<file path="src/rtl/arm_control_unit.sv">
// ARM single-cycle control unit: instruction decode, NZCV flag register, condition evaluation.
// Optional performance counters are built only when ARM_CTRL_PERF_CNT_EN is defined.
module arm_control_unit #(
  parameter int CNT_W = 32
) (
  input  logic             clk,
  input  logic             rst_n,
  input  logic [31:0]      Instr,
  input  logic [3:0]       ALUFlags,
  output logic             PCSrc,
  output logic [1:0]       RegSrc,
  output logic [1:0]       ImmSrc,
  output logic             ALUSrc,
  output logic [1:0]       ALUControl,
  output logic             MemWrite,
  output logic             MemtoReg,
  output logic             RegWrite,
  output logic [3:0]       Flags,
  output logic [CNT_W-1:0] RetiredCnt,
  output logic [CNT_W-1:0] SquashedCnt,
  output logic [CNT_W-1:0] IllegalCnt
);

  logic [3:0] r_flags;
  logic [3:0] w_cond;
  logic [1:0] w_op;
  logic [5:0] w_funct;
  logic [3:0] w_rd;
  logic       w_s;
  logic [1:0] w_regsrc, w_immsrc, w_aluctl, w_flagw;
  logic       w_alusrc, w_memtoreg, w_regw, w_memw, w_branch, w_nowrite;
  logic       w_ill, w_pcs, w_condex;
  logic       w_unused_bits;

  assign w_cond  = Instr[31:28];
  assign w_op    = Instr[27:26];
  assign w_funct = Instr[25:20];
  assign w_rd    = Instr[15:12];
  assign w_s     = w_funct[0];
  assign w_unused_bits = ^{Instr[19:16], Instr[11:0]};

  function automatic logic cond_eval(input logic [3:0] cond, input logic [3:0] f);
    logic n, z, c, v;
    {n, z, c, v} = f;
    case (cond)
      4'h0:    cond_eval = z;
      4'h1:    cond_eval = ~z;
      4'h2:    cond_eval = c;
      4'h3:    cond_eval = ~c;
      4'h4:    cond_eval = n;
      4'h5:    cond_eval = ~n;
      4'h6:    cond_eval = v;
      4'h7:    cond_eval = ~v;
      4'h8:    cond_eval = c & ~z;
      4'h9:    cond_eval = ~c | z;
      4'hA:    cond_eval = (n == v);
      4'hB:    cond_eval = (n != v);
      4'hC:    cond_eval = ~z & (n == v);
      4'hD:    cond_eval = z | (n != v);
      4'hE:    cond_eval = 1'b1;
      default: cond_eval = 1'b0;
    endcase
  endfunction

  // Main and ALU decode; an illegal encoding collapses every control to zero.
  always_comb begin
    w_regsrc   = 2'b00;
    w_immsrc   = 2'b00;
    w_alusrc   = 1'b0;
    w_memtoreg = 1'b0;
    w_regw     = 1'b0;
    w_memw     = 1'b0;
    w_branch   = 1'b0;
    w_aluctl   = 2'b00;
    w_nowrite  = 1'b0;
    w_flagw    = 2'b00;
    w_ill      = 1'b0;
    case (w_op)
      2'b00: begin
        w_regw   = 1'b1;
        w_alusrc = w_funct[5];
        case (w_funct[4:1])
          4'b0100: begin w_aluctl = 2'b00; w_flagw = {w_s, w_s}; end
          4'b0010: begin w_aluctl = 2'b01; w_flagw = {w_s, w_s}; end
          4'b0000: begin w_aluctl = 2'b10; w_flagw = {w_s, 1'b0}; end
          4'b1100: begin w_aluctl = 2'b11; w_flagw = {w_s, 1'b0}; end
          4'b1010: begin w_aluctl = 2'b01; w_flagw = {w_s, w_s}; w_nowrite = 1'b1; end
          default: w_ill = 1'b1;
        endcase
      end
      2'b01: begin
        w_immsrc = 2'b01;
        w_alusrc = 1'b1;
        if (w_funct[0]) begin
          w_memtoreg = 1'b1;
          w_regw     = 1'b1;
        end else begin
          w_regsrc = 2'b10;
          w_memw   = 1'b1;
        end
      end
      2'b10: begin
        w_regsrc = 2'b01;
        w_immsrc = 2'b10;
        w_alusrc = 1'b1;
        w_branch = 1'b1;
      end
      default: w_ill = 1'b1;
    endcase
    if (w_ill) begin
      w_regsrc   = 2'b00;
      w_immsrc   = 2'b00;
      w_alusrc   = 1'b0;
      w_memtoreg = 1'b0;
      w_regw     = 1'b0;
      w_memw     = 1'b0;
      w_branch   = 1'b0;
      w_aluctl   = 2'b00;
      w_nowrite  = 1'b0;
      w_flagw    = 2'b00;
    end
  end

  assign w_condex = cond_eval(w_cond, r_flags);
  assign w_pcs    = w_branch | (w_regw & (w_rd == 4'hF));

  assign PCSrc      = w_pcs & w_condex;
  assign MemWrite   = w_memw & w_condex;
  assign RegWrite   = w_regw & w_condex & ~w_nowrite;
  assign MemtoReg   = w_memtoreg;
  assign RegSrc     = w_regsrc;
  assign ImmSrc     = w_immsrc;
  assign ALUSrc     = w_alusrc;
  assign ALUControl = w_aluctl;
  assign Flags      = r_flags;

  // NZ and CV load independently, and only when the instruction's condition passes.
  always_ff @(posedge clk or negedge rst_n) begin
    if (!rst_n) begin
      r_flags <= 4'b0000;
    end else begin
      if (w_flagw[1] & w_condex) r_flags[3:2] <= ALUFlags[3:2];
      if (w_flagw[0] & w_condex) r_flags[1:0] <= ALUFlags[1:0];
    end
  end

`ifdef ARM_CTRL_PERF_CNT_EN
  logic [CNT_W-1:0] r_retired, r_squashed, r_illegal;

  // Exactly one counter advances per cycle: illegal beats squashed beats retired.
  always_ff @(posedge clk or negedge rst_n) begin
    if (!rst_n) begin
      r_retired  <= '0;
      r_squashed <= '0;
      r_illegal  <= '0;
    end else if (w_ill) begin
      r_illegal  <= r_illegal + CNT_W'(1);
    end else if (!w_condex) begin
      r_squashed <= r_squashed + CNT_W'(1);
    end else begin
      r_retired  <= r_retired + CNT_W'(1);
    end
  end

  assign RetiredCnt  = r_retired;
  assign SquashedCnt = r_squashed;
  assign IllegalCnt  = r_illegal;
`else
  assign RetiredCnt  = '0;
  assign SquashedCnt = '0;
  assign IllegalCnt  = '0;
`endif

endmodule

</file>
<file path="config.mk">
export PLATFORM = ihp-sg13g2
export DESIGN_NAME = arm_control_unit
export DESIGN_NICKNAME = d
export VERILOG_FILES = /design/src/rtl/arm_control_unit.sv
export SDC_FILE = /design/constraint.sdc
export NUM_CORES = 1
export LEC_CHECK = 0
export BUFFER_PORTS_ARGS = -buffer_cell sg13g2_buf_2
export CAP_MARGIN = 20
export CORE_ASPECT_RATIO = 0.9
export CORE_MARGIN = 24
export CORE_UTILIZATION = 30
export DETAILED_ROUTE_END_ITERATION = 12
export PLACE_DENSITY = 0.79
export RECOVER_POWER = 100
export SYNTH_ARGS = -nofsm -noshare
export SYNTH_HDL_FRONTEND = slang
export SYNTH_SLANG_ARGS = --single-unit
export TNS_END_PERCENT = 50
</file>
<file path="constraint.sdc">
create_clock -name clk -period 1.2 [get_ports clk]
set_clock_uncertainty 0.1 [all_clocks]
set_input_delay 0.06 -clock clk [delete_from_list [all_inputs] [get_ports clk]]
set_output_delay 0.06 -clock clk [all_outputs]
set_load 0.01 [all_outputs]
</file>
<file path="ihp-sg13g2_excerpts/config.mk">
# Some lines of ihp-sg13g2/config.mk
# A value set with ?= is a default, which the design's own settings replace.
export DONT_USE_CELLS += \
sg13g2_lgcp_1 \
sg13g2_sighold \
sg13g2_slgcp_1 \
sg13g2_dfrbp_2
export IO_PLACER_V ?= Metal2
export IO_PLACER_H ?= Metal3
export MIN_ROUTING_LAYER    ?= Metal2
export MAX_ROUTING_LAYER    ?= Metal5
</file>
<file path="ihp-sg13g2_excerpts/tech.lef">
# Some lines of ihp-sg13g2/lef/sg13g2_tech.lef
LAYER Metal2
  TYPE ROUTING ;
  DIRECTION VERTICAL ;
  PITCH 0.48 ;
  WIDTH 0.20 ;
END Metal2
LAYER Metal3
  TYPE ROUTING ;
  DIRECTION HORIZONTAL ;
  PITCH 0.42 ;
  WIDTH 0.20 ;
END Metal3
LAYER Metal4
  TYPE ROUTING ;
  DIRECTION VERTICAL ;
  PITCH 0.48 ;
  WIDTH 0.20 ;
END Metal4
LAYER Metal5
  TYPE ROUTING ;
  DIRECTION HORIZONTAL ;
  PITCH 0.42 ;
  WIDTH 0.20 ;
END Metal5
# Some lines of ihp-sg13g2/lef/sg13g2_stdcell.lef
SITE CoreSite
  CLASS CORE ;
  SIZE 0.48 BY 3.78 ;
END CoreSite
</file>
<file path="ihp-sg13g2_excerpts/setRC.tcl">
# Some lines of ihp-sg13g2/setRC.tcl
# kohm/um and pF/um, for estimates until the routed wires are extracted.
set_layer_rc -layer Metal2 -resistance 2.53519E-03 -capacitance 1.69121E-04
set_layer_rc -layer Metal3 -resistance 1.54329E-03 -capacitance 1.82832E-04
set_layer_rc -layer Metal4 -resistance 6.31424E-04 -capacitance 1.66454E-04
set_layer_rc -layer Metal5 -resistance 6.84051E-04 -capacitance 8.57431E-05
set_wire_rc -signal -resistance 2.07259E-03 -capacitance 1.73072E-04
set_wire_rc -clock -resistance 2.48603E-03 -capacitance 1.44812E-04
</file>
<file path="ihp-sg13g2_excerpts/cells.lib">
/* Parts of the Liberty data used for synthesis and timing (excerpt, values as in the source).
   Cells: for some kinds of gate, the type with the most instances after synthesis. It also covers
   part of the worst setup path after layout. Some of that path's arcs have their delay table, with
   only the index points near the path's slews and loads. Of an arc's conditions, only those that
   set its delay on the path are kept. The other tables are samples, cut to their first index
   points. Other cells, attributes and tables are omitted. */
/* ihp-sg13g2/lib/sg13g2_stdcell_typ_1p20V_25C.lib */
library (sg13g2_stdcell_typ_1p20V_25C) {
  delay_model : table_lookup;
  capacitive_load_unit (1,pf);
  leakage_power_unit : "1pW";
  time_unit : "1ns";
  voltage_unit : "1V";
  input_threshold_pct_fall : 50;
  input_threshold_pct_rise : 50;
  nom_temperature : 25;
  nom_voltage : 1.2;
  output_threshold_pct_fall : 50;
  output_threshold_pct_rise : 50;
  slew_lower_threshold_pct_fall : 20;
  slew_lower_threshold_pct_rise : 20;
  slew_upper_threshold_pct_fall : 80;
  slew_upper_threshold_pct_rise : 80;
  operating_conditions (sg13g2_stdcell_typ_1p20V_25C) {
    process : 1;
    temperature : 25;
    voltage : 1.2;
  }
  power_lut_template (POWER_7x7ds1) {
    variable_1 : input_transition_time;
    variable_2 : total_output_net_capacitance;
  }
  lu_table_template (TIMING_DELAY_7x7ds1) {
    variable_1 : input_net_transition;
    variable_2 : total_output_net_capacitance;
  }
  cell (sg13g2_a221oi_1) {
    area : 14.5152;
    pin (Y) {
      direction : "output";
      function : "!((A1*A2)+(B1*B2)+C1)";
      timing () {
        related_pin : "C1";
        timing_sense : negative_unate;
        timing_type : combinational;
        when : "(!A1 * !A2 * B1 * !B2)";
        cell_rise (TIMING_DELAY_7x7ds1) {
          index_1 ("0.0966, 0.174");
          index_2 ("0.001, 0.0234, 0.039");
          values ( \
            "0.0892334, 0.26018, 0.37449", \
            "0.109292, 0.292247, 0.406441" \
          );
        }
      }
    }
    pin (A1) {
      direction : "input";
      capacitance : 0.00296655;
    }
    pin (A2) {
      direction : "input";
      capacitance : 0.00300247;
    }
    pin (B1) {
      direction : "input";
      capacitance : 0.00292453;
    }
    pin (B2) {
      direction : "input";
      capacitance : 0.00302059;
    }
    pin (C1) {
      direction : "input";
      capacitance : 0.0028559;
    }
  }
  cell (sg13g2_buf_1) {
    area : 7.2576;
    cell_leakage_power : 110.317;
    pin (X) {
      direction : "output";
      function : "A";
      timing () {
        related_pin : "A";
        timing_sense : positive_unate;
        timing_type : combinational;
        cell_rise (TIMING_DELAY_7x7ds1) {
          index_1 ("0.0966, 0.174, 0.3294, 0.6408");
          index_2 ("0.001, 0.0234");
          values ( \
            "0.0829743, 0.149228", \
            "0.103788, 0.170779", \
            "0.132908, 0.202704", \
            "0.172056, 0.249008" \
          );
        }
      }
      internal_power () {
        related_pin : "A";
        rise_power (POWER_7x7ds1) {
          index_1 ("0.0186, 0.0966, 0.174");
          index_2 ("0.001, 0.0234, 0.039");
          values ( \
            "0.00571442, 0.00612442, 0.00611389", \
            "0.00544305, 0.00577911, 0.00585591", \
            "0.00548104, 0.00572757, 0.00573619" \
          );
        }
      }
    }
    pin (A) {
      direction : "input";
      capacitance : 0.00226339;
    }
  }
  cell (sg13g2_buf_2) {
    area : 9.072;
    pin (X) {
      direction : "output";
      function : "A";
      timing () {
        related_pin : "A";
        timing_sense : positive_unate;
        timing_type : combinational;
        cell_rise (TIMING_DELAY_7x7ds1) {
          index_1 ("0.0186, 0.0966");
          index_2 ("0.001, 0.0468");
          values ( \
            "0.0560683, 0.126202", \
            "0.0935084, 0.164723" \
          );
        }
      }
    }
    pin (A) {
      direction : "input";
      capacitance : 0.00261926;
    }
  }
  cell (sg13g2_dfrbpq_2) {
    area : 50.8032;
    pin (Q) {
      direction : "output";
      function : "IQ";
      timing () {
        related_pin : "CLK";
        timing_sense : non_unate;
        timing_type : rising_edge;
        cell_rise (TIMING_DELAY_7x7ds1) {
          index_1 ("0.0186, 0.0966");
          index_2 ("0.001, 0.0468");
          values ( \
            "0.167479, 0.239245", \
            "0.205028, 0.276785" \
          );
        }
      }
    }
    pin (CLK) {
      direction : "input";
      capacitance : 0.00277906;
    }
    pin (D) {
      direction : "input";
      capacitance : 0.00142328;
    }
    pin (RESET_B) {
      direction : "input";
      capacitance : 0.00513072;
    }
    ff (IQ,IQN) {
      clear : "RESET_B'";
      clocked_on : "CLK";
      next_state : "D";
    }
  }
  cell (sg13g2_mux2_1) {
    area : 18.144;
    cell_leakage_power : 246.339;
    pin (X) {
      direction : "output";
      function : "(!S*A0)+(S*A1)";
      timing () {
        related_pin : "S";
        timing_sense : negative_unate;
        timing_type : combinational;
        when : "(A0 * !A1)";
        cell_fall (TIMING_DELAY_7x7ds1) {
          index_1 ("0.0186, 0.0966");
          index_2 ("0.001, 0.0234");
          values ( \
            "0.138607, 0.204684", \
            "0.171992, 0.237997" \
          );
        }
      }
    }
    pin (A0) {
      direction : "input";
      capacitance : 0.00278055;
    }
    pin (A1) {
      direction : "input";
      capacitance : 0.00288461;
    }
    pin (S) {
      direction : "input";
      capacitance : 0.00505031;
    }
  }
  cell (sg13g2_nand3b_1) {
    area : 12.7008;
    pin (Y) {
      direction : "output";
      function : "!(!A_N*B*C)";
      timing () {
        related_pin : "A_N";
        timing_sense : positive_unate;
        timing_type : combinational;
        cell_rise (TIMING_DELAY_7x7ds1) {
          index_1 ("0.0186, 0.0966");
          index_2 ("0.001, 0.0234, 0.039");
          values ( \
            "0.0549079, 0.1195, 0.162832", \
            "0.088347, 0.153572, 0.19705" \
          );
        }
      }
    }
    pin (A_N) {
      direction : "input";
      capacitance : 0.00222256;
    }
    pin (B) {
      direction : "input";
      capacitance : 0.00297309;
    }
    pin (C) {
      direction : "input";
      capacitance : 0.00298984;
    }
  }
  cell (sg13g2_nand4_1) {
    area : 10.8864;
    cell_leakage_power : 91.5718;
    pin (Y) {
      direction : "output";
      function : "!(A*B*C*D)";
    }
    pin (A) {
      direction : "input";
      capacitance : 0.00287103;
    }
    pin (B) {
      direction : "input";
      capacitance : 0.00301034;
    }
    pin (C) {
      direction : "input";
      capacitance : 0.00302907;
    }
    pin (D) {
      direction : "input";
      capacitance : 0.00299934;
    }
  }
  cell (sg13g2_nor2b_1) {
    area : 9.072;
    cell_leakage_power : 130.258;
    pin (Y) {
      direction : "output";
      function : "!(A+!B_N)";
      internal_power () {
        related_pin : "B_N";
        rise_power (POWER_7x7ds1) {
          index_1 ("0.0186, 0.0966");
          index_2 ("0.001, 0.0234, 0.039");
          values ( \
            "0.00436584, 0.0045332, 0.00452125", \
            "0.00426615, 0.00448037, 0.00457411" \
          );
        }
      }
    }
    pin (A) {
      direction : "input";
      capacitance : 0.00292348;
    }
    pin (B_N) {
      direction : "input";
      capacitance : 0.00226593;
    }
  }
  cell (sg13g2_xor2_1) {
    area : 14.5152;
    pin (X) {
      direction : "output";
      function : "(A^B)";
      timing () {
        related_pin : "A";
        timing_sense : positive_unate;
        timing_type : combinational;
        when : "!B";
        cell_rise (TIMING_DELAY_7x7ds1) {
          index_1 ("0.0186, 0.0966");
          index_2 ("0.001, 0.0234");
          values ( \
            "0.0718354, 0.20564", \
            "0.108702, 0.241829" \
          );
        }
      }
    }
    pin (A) {
      direction : "input";
      capacitance : 0.00574527;
    }
    pin (B) {
      direction : "input";
      capacitance : 0.00513561;
    }
  }
}
</file>
# ---- Yosys cells after proc, flatten, opt, wreduce, memory -nomap -nowiden
# Index checks and enable logic that the tools add are counted.
dict set report word_totals {
  input_bits 38
  out_inout_bits 111
  regBits 4
  word_cells 79
}
dict set report classes {
  bitwise_logic 17
  n_reduce_logical 8
  mux 29
  eq_ne 23
}
# operator count
set op_table {}
lappend op_table {{equality test 4 bit (second input constant)} 10}
lappend op_table {{equality test 4 x 3 -> 1 bit (second input constant)} 5}
lappend op_table {{one-hot mux 1 bit (15 select lines)} 1}
lappend op_table {{two-way mux 1 bit} 14}
lappend op_table {{two-way mux 2 bit} 7}
lappend op_table {{equality test 4 x 2 -> 1 bit (second input constant)} 3}
lappend op_table {{one-hot mux 2 bit (2 select lines)} 3}
lappend op_table {{AND 1 bit} 9}
lappend op_table {{zero test 4 bit} 2}
lappend op_table {{one-hot mux 1 bit (2 select lines)} 3}
lappend op_table {{one-hot mux 2 bit (3 select lines)} 1}
lappend op_table {{OR reduction 2 bit} 3}
lappend op_table {{NOT 1 bit} 5}
lappend op_table {{OR reduction 5 bit} 1}
lappend op_table {{equality test 4 x 1 -> 1 bit (second input constant)} 1}
lappend op_table {{bitwise OR 1 bit} 3}
lappend op_table {{OR reduction 3 bit} 1}
lappend op_table {{equality test 2 x 1 -> 1 bit (second input constant)} 1}
lappend op_table {{equality test 2 bit (second input constant)} 1}
lappend op_table {{zero test 2 bit} 1}
lappend op_table {{equality test 1 bit} 1}
lappend op_table {{!= test 1 bit} 1}

# ---- Depth between registers and ports, before layout
dict set report logic_depth {
  depth_word 8
  mapped_depth 7
  mapped_depth_nobuf 6
}

# ---- Least setup slack after synthesis
# No wires, ideal clock.
dict set report synth_path {
  path_kind {register to register}
  from {register r_flags[3], in the netlist Flags[3]}
  to {register r_flags[2], in the netlist Flags[2]}
  setup_slack_ps -166
  path_stages_with_launch 7
  period_less_slack_ps 1366
  path_buffers 0
  setup_time_ps 122
  arrival_ps 1144
  required_time_ps 978
  path_cell_list {dfrbpq_1 -> xor2_1 -> or4_1 -> nand4_1 -> a221oi_1 -> nand3b_1 -> mux2_1}
}
dict set report synth_via {
  elab_chain_cells 4
  word_cells_on_any_way 7
  classes_between {eq/ne (2); mux (1); bitwise (4)}
}
# element line_no
set synth_lines {}
lappend synth_lines {{start, declared} 24} ;# logic [3:0] r_flags;
lappend synth_lines {{start signal, assigned} 142} ;# if (w_flagw[1] & w_condex) r_flags[3:2] <= ALUFlags[3:2];
lappend synth_lines {{!= test 1 bit / equality test 1 bit (equally long branches)} --}
lappend synth_lines {{bitwise OR 1 bit / AND 1 bit (equally long branches)} {59, 58}}
lappend synth_lines {{one-hot mux 1 bit (15 select lines) *} 45} ;# case (cond)
lappend synth_lines {{AND 1 bit *} 142}
# Mark *: on every way between the ends. The rest lies on a longest branch, timed or not.
# A chain may end at the register's enable or synchronous reset.

# ---- Worst setup path in the final report
# Ends and elaborated chain as after synthesis.

# ---- The excerpt's cells in the synthesized netlist
# cell count area_um2
set synth_cell_usage {}
lappend synth_cell_usage {buf_1 97 704.0}
lappend synth_cell_usage {nor2b_1 11 99.8}
lappend synth_cell_usage {mux2_1 5 90.7}
lappend synth_cell_usage {nand4_1 5 54.4}
lappend synth_cell_usage {nand3b_1 3 38.1}
lappend synth_cell_usage {xor2_1 2 29.0}
lappend synth_cell_usage {a221oi_1 1 14.5}
lappend synth_cell_usage {buf_2 1 9.1}
lappend synth_cell_usage {{types not in the excerpt (17)} 43 555.1}
lappend synth_cell_usage {total 168 1594.8}

# ---- Cell delays on the worst setup path of the routed design
# Extracted parasitics: loads include the wires, and delays are computed at the effective capacitance, not at the whole load.
dict set report layout_launch {
  path_kind {register to register}
  launch_clock_arrival_ns 0.1588
}
# cell pins edges input_wire_delay_ns in_slew_ns output_load_pF cell_delay_ns
set layout_path_arcs {}
lappend layout_path_arcs {dfrbpq_2 {CLK to Q} {rise to rise} 0.0000 0.0299 0.0093 0.1859}
lappend layout_path_arcs {xor2_1 {A to X} {rise to rise} 0.0000 0.0335 0.0082 0.1216}
lappend layout_path_arcs {buf_2 {A to X} {rise to rise} 0.0000 0.0924 0.0150 0.1131}
lappend layout_path_arcs {nand3b_1 {A_N to Y} {rise to rise} 0.0002 0.0432 0.0049 0.0766}
lappend layout_path_arcs {nand4_1 {D to Y} {rise to fall} 0.0000 0.0417 0.0070 0.1382}
lappend layout_path_arcs {a221oi_1 {C1 to Y} {fall to rise} 0.0001 0.1118 0.0105 0.1666}
lappend layout_path_arcs {buf_1 {A to X} {rise to rise} 0.0001 0.1932 0.0092 0.1319}
lappend layout_path_arcs {nand3b_1 {A_N to Y} {rise to rise} 0.0000 0.0506 0.0142 0.1068}
lappend layout_path_arcs {mux2_1 {S to X} {rise to fall} 0.0001 0.0784 0.0054 0.1773}
dict set report layout_capture {
  arrival_ns 1.3775
  required_time_ns 1.1411
  setup_slack_ns -0.2364
}

==> flow_summary.yaml <==
run_status:
  outcome: "complete, but fails checks"
  failed_checks: "setup timing"
global_route:
  grt_use_total: 0.0526
  antenna_found_initial: 0
  grt_pass1_vias: 898
  grt_max_degree: 9
  overflow: 0
  grt_first_pass_wirelength_um: 7800
routing:
  wl_um: 6040
  drt_iter0_markers: 72
  first_pass_iters: 4
  detail-route-antenna-nets: 0
  avgRoutedWirePerCell_um: 26.9
  vias_per_cell: 3.89
  vias: 875
  drc: 0
flow_run:
  max_cap_violations: 0
clocking:
  clk_latency_ns: 0.16
  cts_tree: "done"
  htreeDepth: 1
  cts_root_buffer: "buf_4"
  clock-sinks: 4
  clockBufferDepth: 2
  clkSlewWorstSetupHoldPaths_ns: 0.03
  numCtsBuffers: 3
sta:
  final_max_slew_viol_count: 0
  rsz0062_at_grt: "yes"
  fmax_mhz: 696
  report.final.hold_viol_count: 0
  max-slew-margin-rel: 0.923
  drv_fanout: 0
  worst_pin_slew_ns: 0.193
  finalCritPeriodShare: 1.20
  min_period_ns: 1.44
  fin_ws_ns: -0.236
  setup_viol: 7
hold_path:
  min_from: "ALUFlags[1]"
  hp-class: "input pin to flop"
  min_path_cells: 2
  hold-path-endpoint: "Flags[1]"
layout:
  nNetsFinal: 265
  fin_area_mm2: 0.00212
  drive_gt1_frac: 0.151
  diodes: 0
  areaGrowthSynthToFinish_pct: 33.1
  largest_reg_flops: 4
floorplanning:
  tapCellCount: 0
  die_height_um: 117
  die_x_um: 125
  ios: 149
  start_util: 0.323
  dieArea_mm2: 0.0146
  fp.coreArea_mm2: 0.00494
  row_count: 17
critical_path:
  r2r_setup_slack_ns: -0.24
  startpoint_type: "flop"
  r2r_start: "Flags[3]"
  critPathKind: "flop to flop"
  crit_arrival_ns: 1.38
  path_max_fanout: 3
  critical_path_required_ns: 1.14
  worstReg2RegEnd: "Flags[2]"
  cp-end-kind: "flop"
  rr_worst_depth: 8
pwr:
  switching_share: 0.363
  power.density_mw_per_mm2: 334
  pwr-share-comb: 0.474
  power_frac_clock: 0.188
  p_seq_frac: 0.338
  p_int_w: 0.000452
  p_switching_w: 0.000257
  irDropWorstVdd_mv: 2.51
  p_leak_nw: 183
  power_w: 0.000709
yosys:
  yosysWarnings: 1
  synth.area.top_cells: "buf_1 (44%), dfrbpq_1 (12%), nor2b_1 (6.3%)"
  synth_top_cell_by_area: "buf_1"
  ys_types: 25
  synth_top_area_frac: 0.441
  syn_area_mm2: 0.00159
  yosys_register_bits: 4
  avgSynthCellArea_um2: 9.49
  ys_seq_area_frac: 0.123
  synth_cells: 168
placement:
  hpwl_um: 5490
  place_congestion: 0.583
  dpl_cell_area_mm2: 0.00201
  io_buffers: 36
  pre_cts_ws_ns: -0.214
==> metal layers <==
metal   routed length [µm]  GRT usage  vias to the layer above
Metal1                   -          -                      470
Metal2                3380      0.137                      385
Metal3                2560     0.0791                       20
Metal4                  98   0.000943                        0
Metal5                   0          0                        -
==> worst max-delay path, cell delays in order, from the launching register on <==
cell,delay [ns]
dfrbpq_2,0.19
xor2_1,0.12
buf_2,0.11
nand3b_1,0.08
nand4_1,0.14
a221oi_1,0.17
buf_1,0.13
nand3b_1,0.11
mux2_1,0.18
==> metrics by stage <==
step	instances	TNS, ns	hold WS [ns]	utilization
global route	225	-1.71	0.00599	0.430
CTS	221	-1.33	0.000512	0.423
finish	225	-1.27	0.00604	0.430
global placement	216	-0.577	0.149	0.408
detailed placement	216	-0.946	0.156	0.408
floorplan	263	-0.428	0.0570	-
==> worst max path at each step <==
| stage | from | endpoint |
|---|---|---|
| after global routing | Flags[3] | Flags[3] |
| after global placement | Flags[0] | Flags[0] |
| after detailed placement | Flags[3] | Flags[3] |
| final | Flags[3] | Flags[2] |
| after floorplan | Flags[3] | Flags[2] |
| after CTS | Flags[0] | RegWrite |
==> cells by family after synthesis <==
| family | count (synthesis) | synth area share |
|---|---|---|
| compound gates | 10 | 0.0625 |
| xor+xnor | 3 | 0.0273 |
| buf+inv | 101 | 0.457 |
| flops | 4 | 0.123 |
| mux | 5 | 0.0569 |
| other cells | 1 | 0.00455 |
| simple gates | 44 | 0.268 |
==> power by group through the flow <==
| stage | Combinational (W) | Clock, W | Sequential [W] |
|---|---|---|---|
| floorplan | 0.000223 | 0 | 0.000252 |
| global placement | 0.000289 | 0 | 0.000240 |
| detailed placement | 0.000295 | 0 | 0.000241 |
| CTS | 0.000303 | 0.000134 | 0.000240 |
| global route | 0.000373 | 0.000147 | 0.000242 |
| finish | 0.000336 | 0.000133 | 0.000240 |
==> cell type report <==
cell class | instances | area [µm²]
inverters | 3 | 16.3
fillers | 321 | 2810
tie cells | 96 | 697
flip-flops and latches | 4 | 200
multi-input cells | 62 | 677
repair buffers | 57 | 490
clock buffers | 3 | 43.5
==> layout by cell type, fill, tap and decap left out, types with 5 or more instances in the layout <==
master    instances
buf_2            27
nor2b_1          11
tielo            96
nand2b_1          5
a21oi_1           5
buf_1            27
mux2_1            5
nand4_1           5
==> what timing repair did <==
item / 4_1_cts / 5_1_grt
hold buffers: 1 / 2
setup buffers: 1 / 2
endpoints found under the hold margin: 1 / 3
endpoints found under the setup margin: 7 / 7
pin swaps: 4 / 9
resized for setup: 2 / 1
==> synthesized netlist by cell type <==
cell / number
inv_1: 3
dfrbpq_1: 4
and4_1: 1
a21oi_1: 5
nor2_1: 3
or2_1: 2
nand4_1: 5
o21ai_1: 2
nor2b_1: 11
or3_1: 1
xnor2_1: 1
buf_1: 97
or4_1: 2
and2_1: 2
nand3b_1: 3
tielo: 1
a22oi_1: 2
mux2_1: 5
xor2_1: 2
nand2b_1: 5
nand3_1: 2
buf_2: 1
nor3_1: 4
a221oi_1: 1
nand2_1: 3
Power figures use the tool's default switching activity.
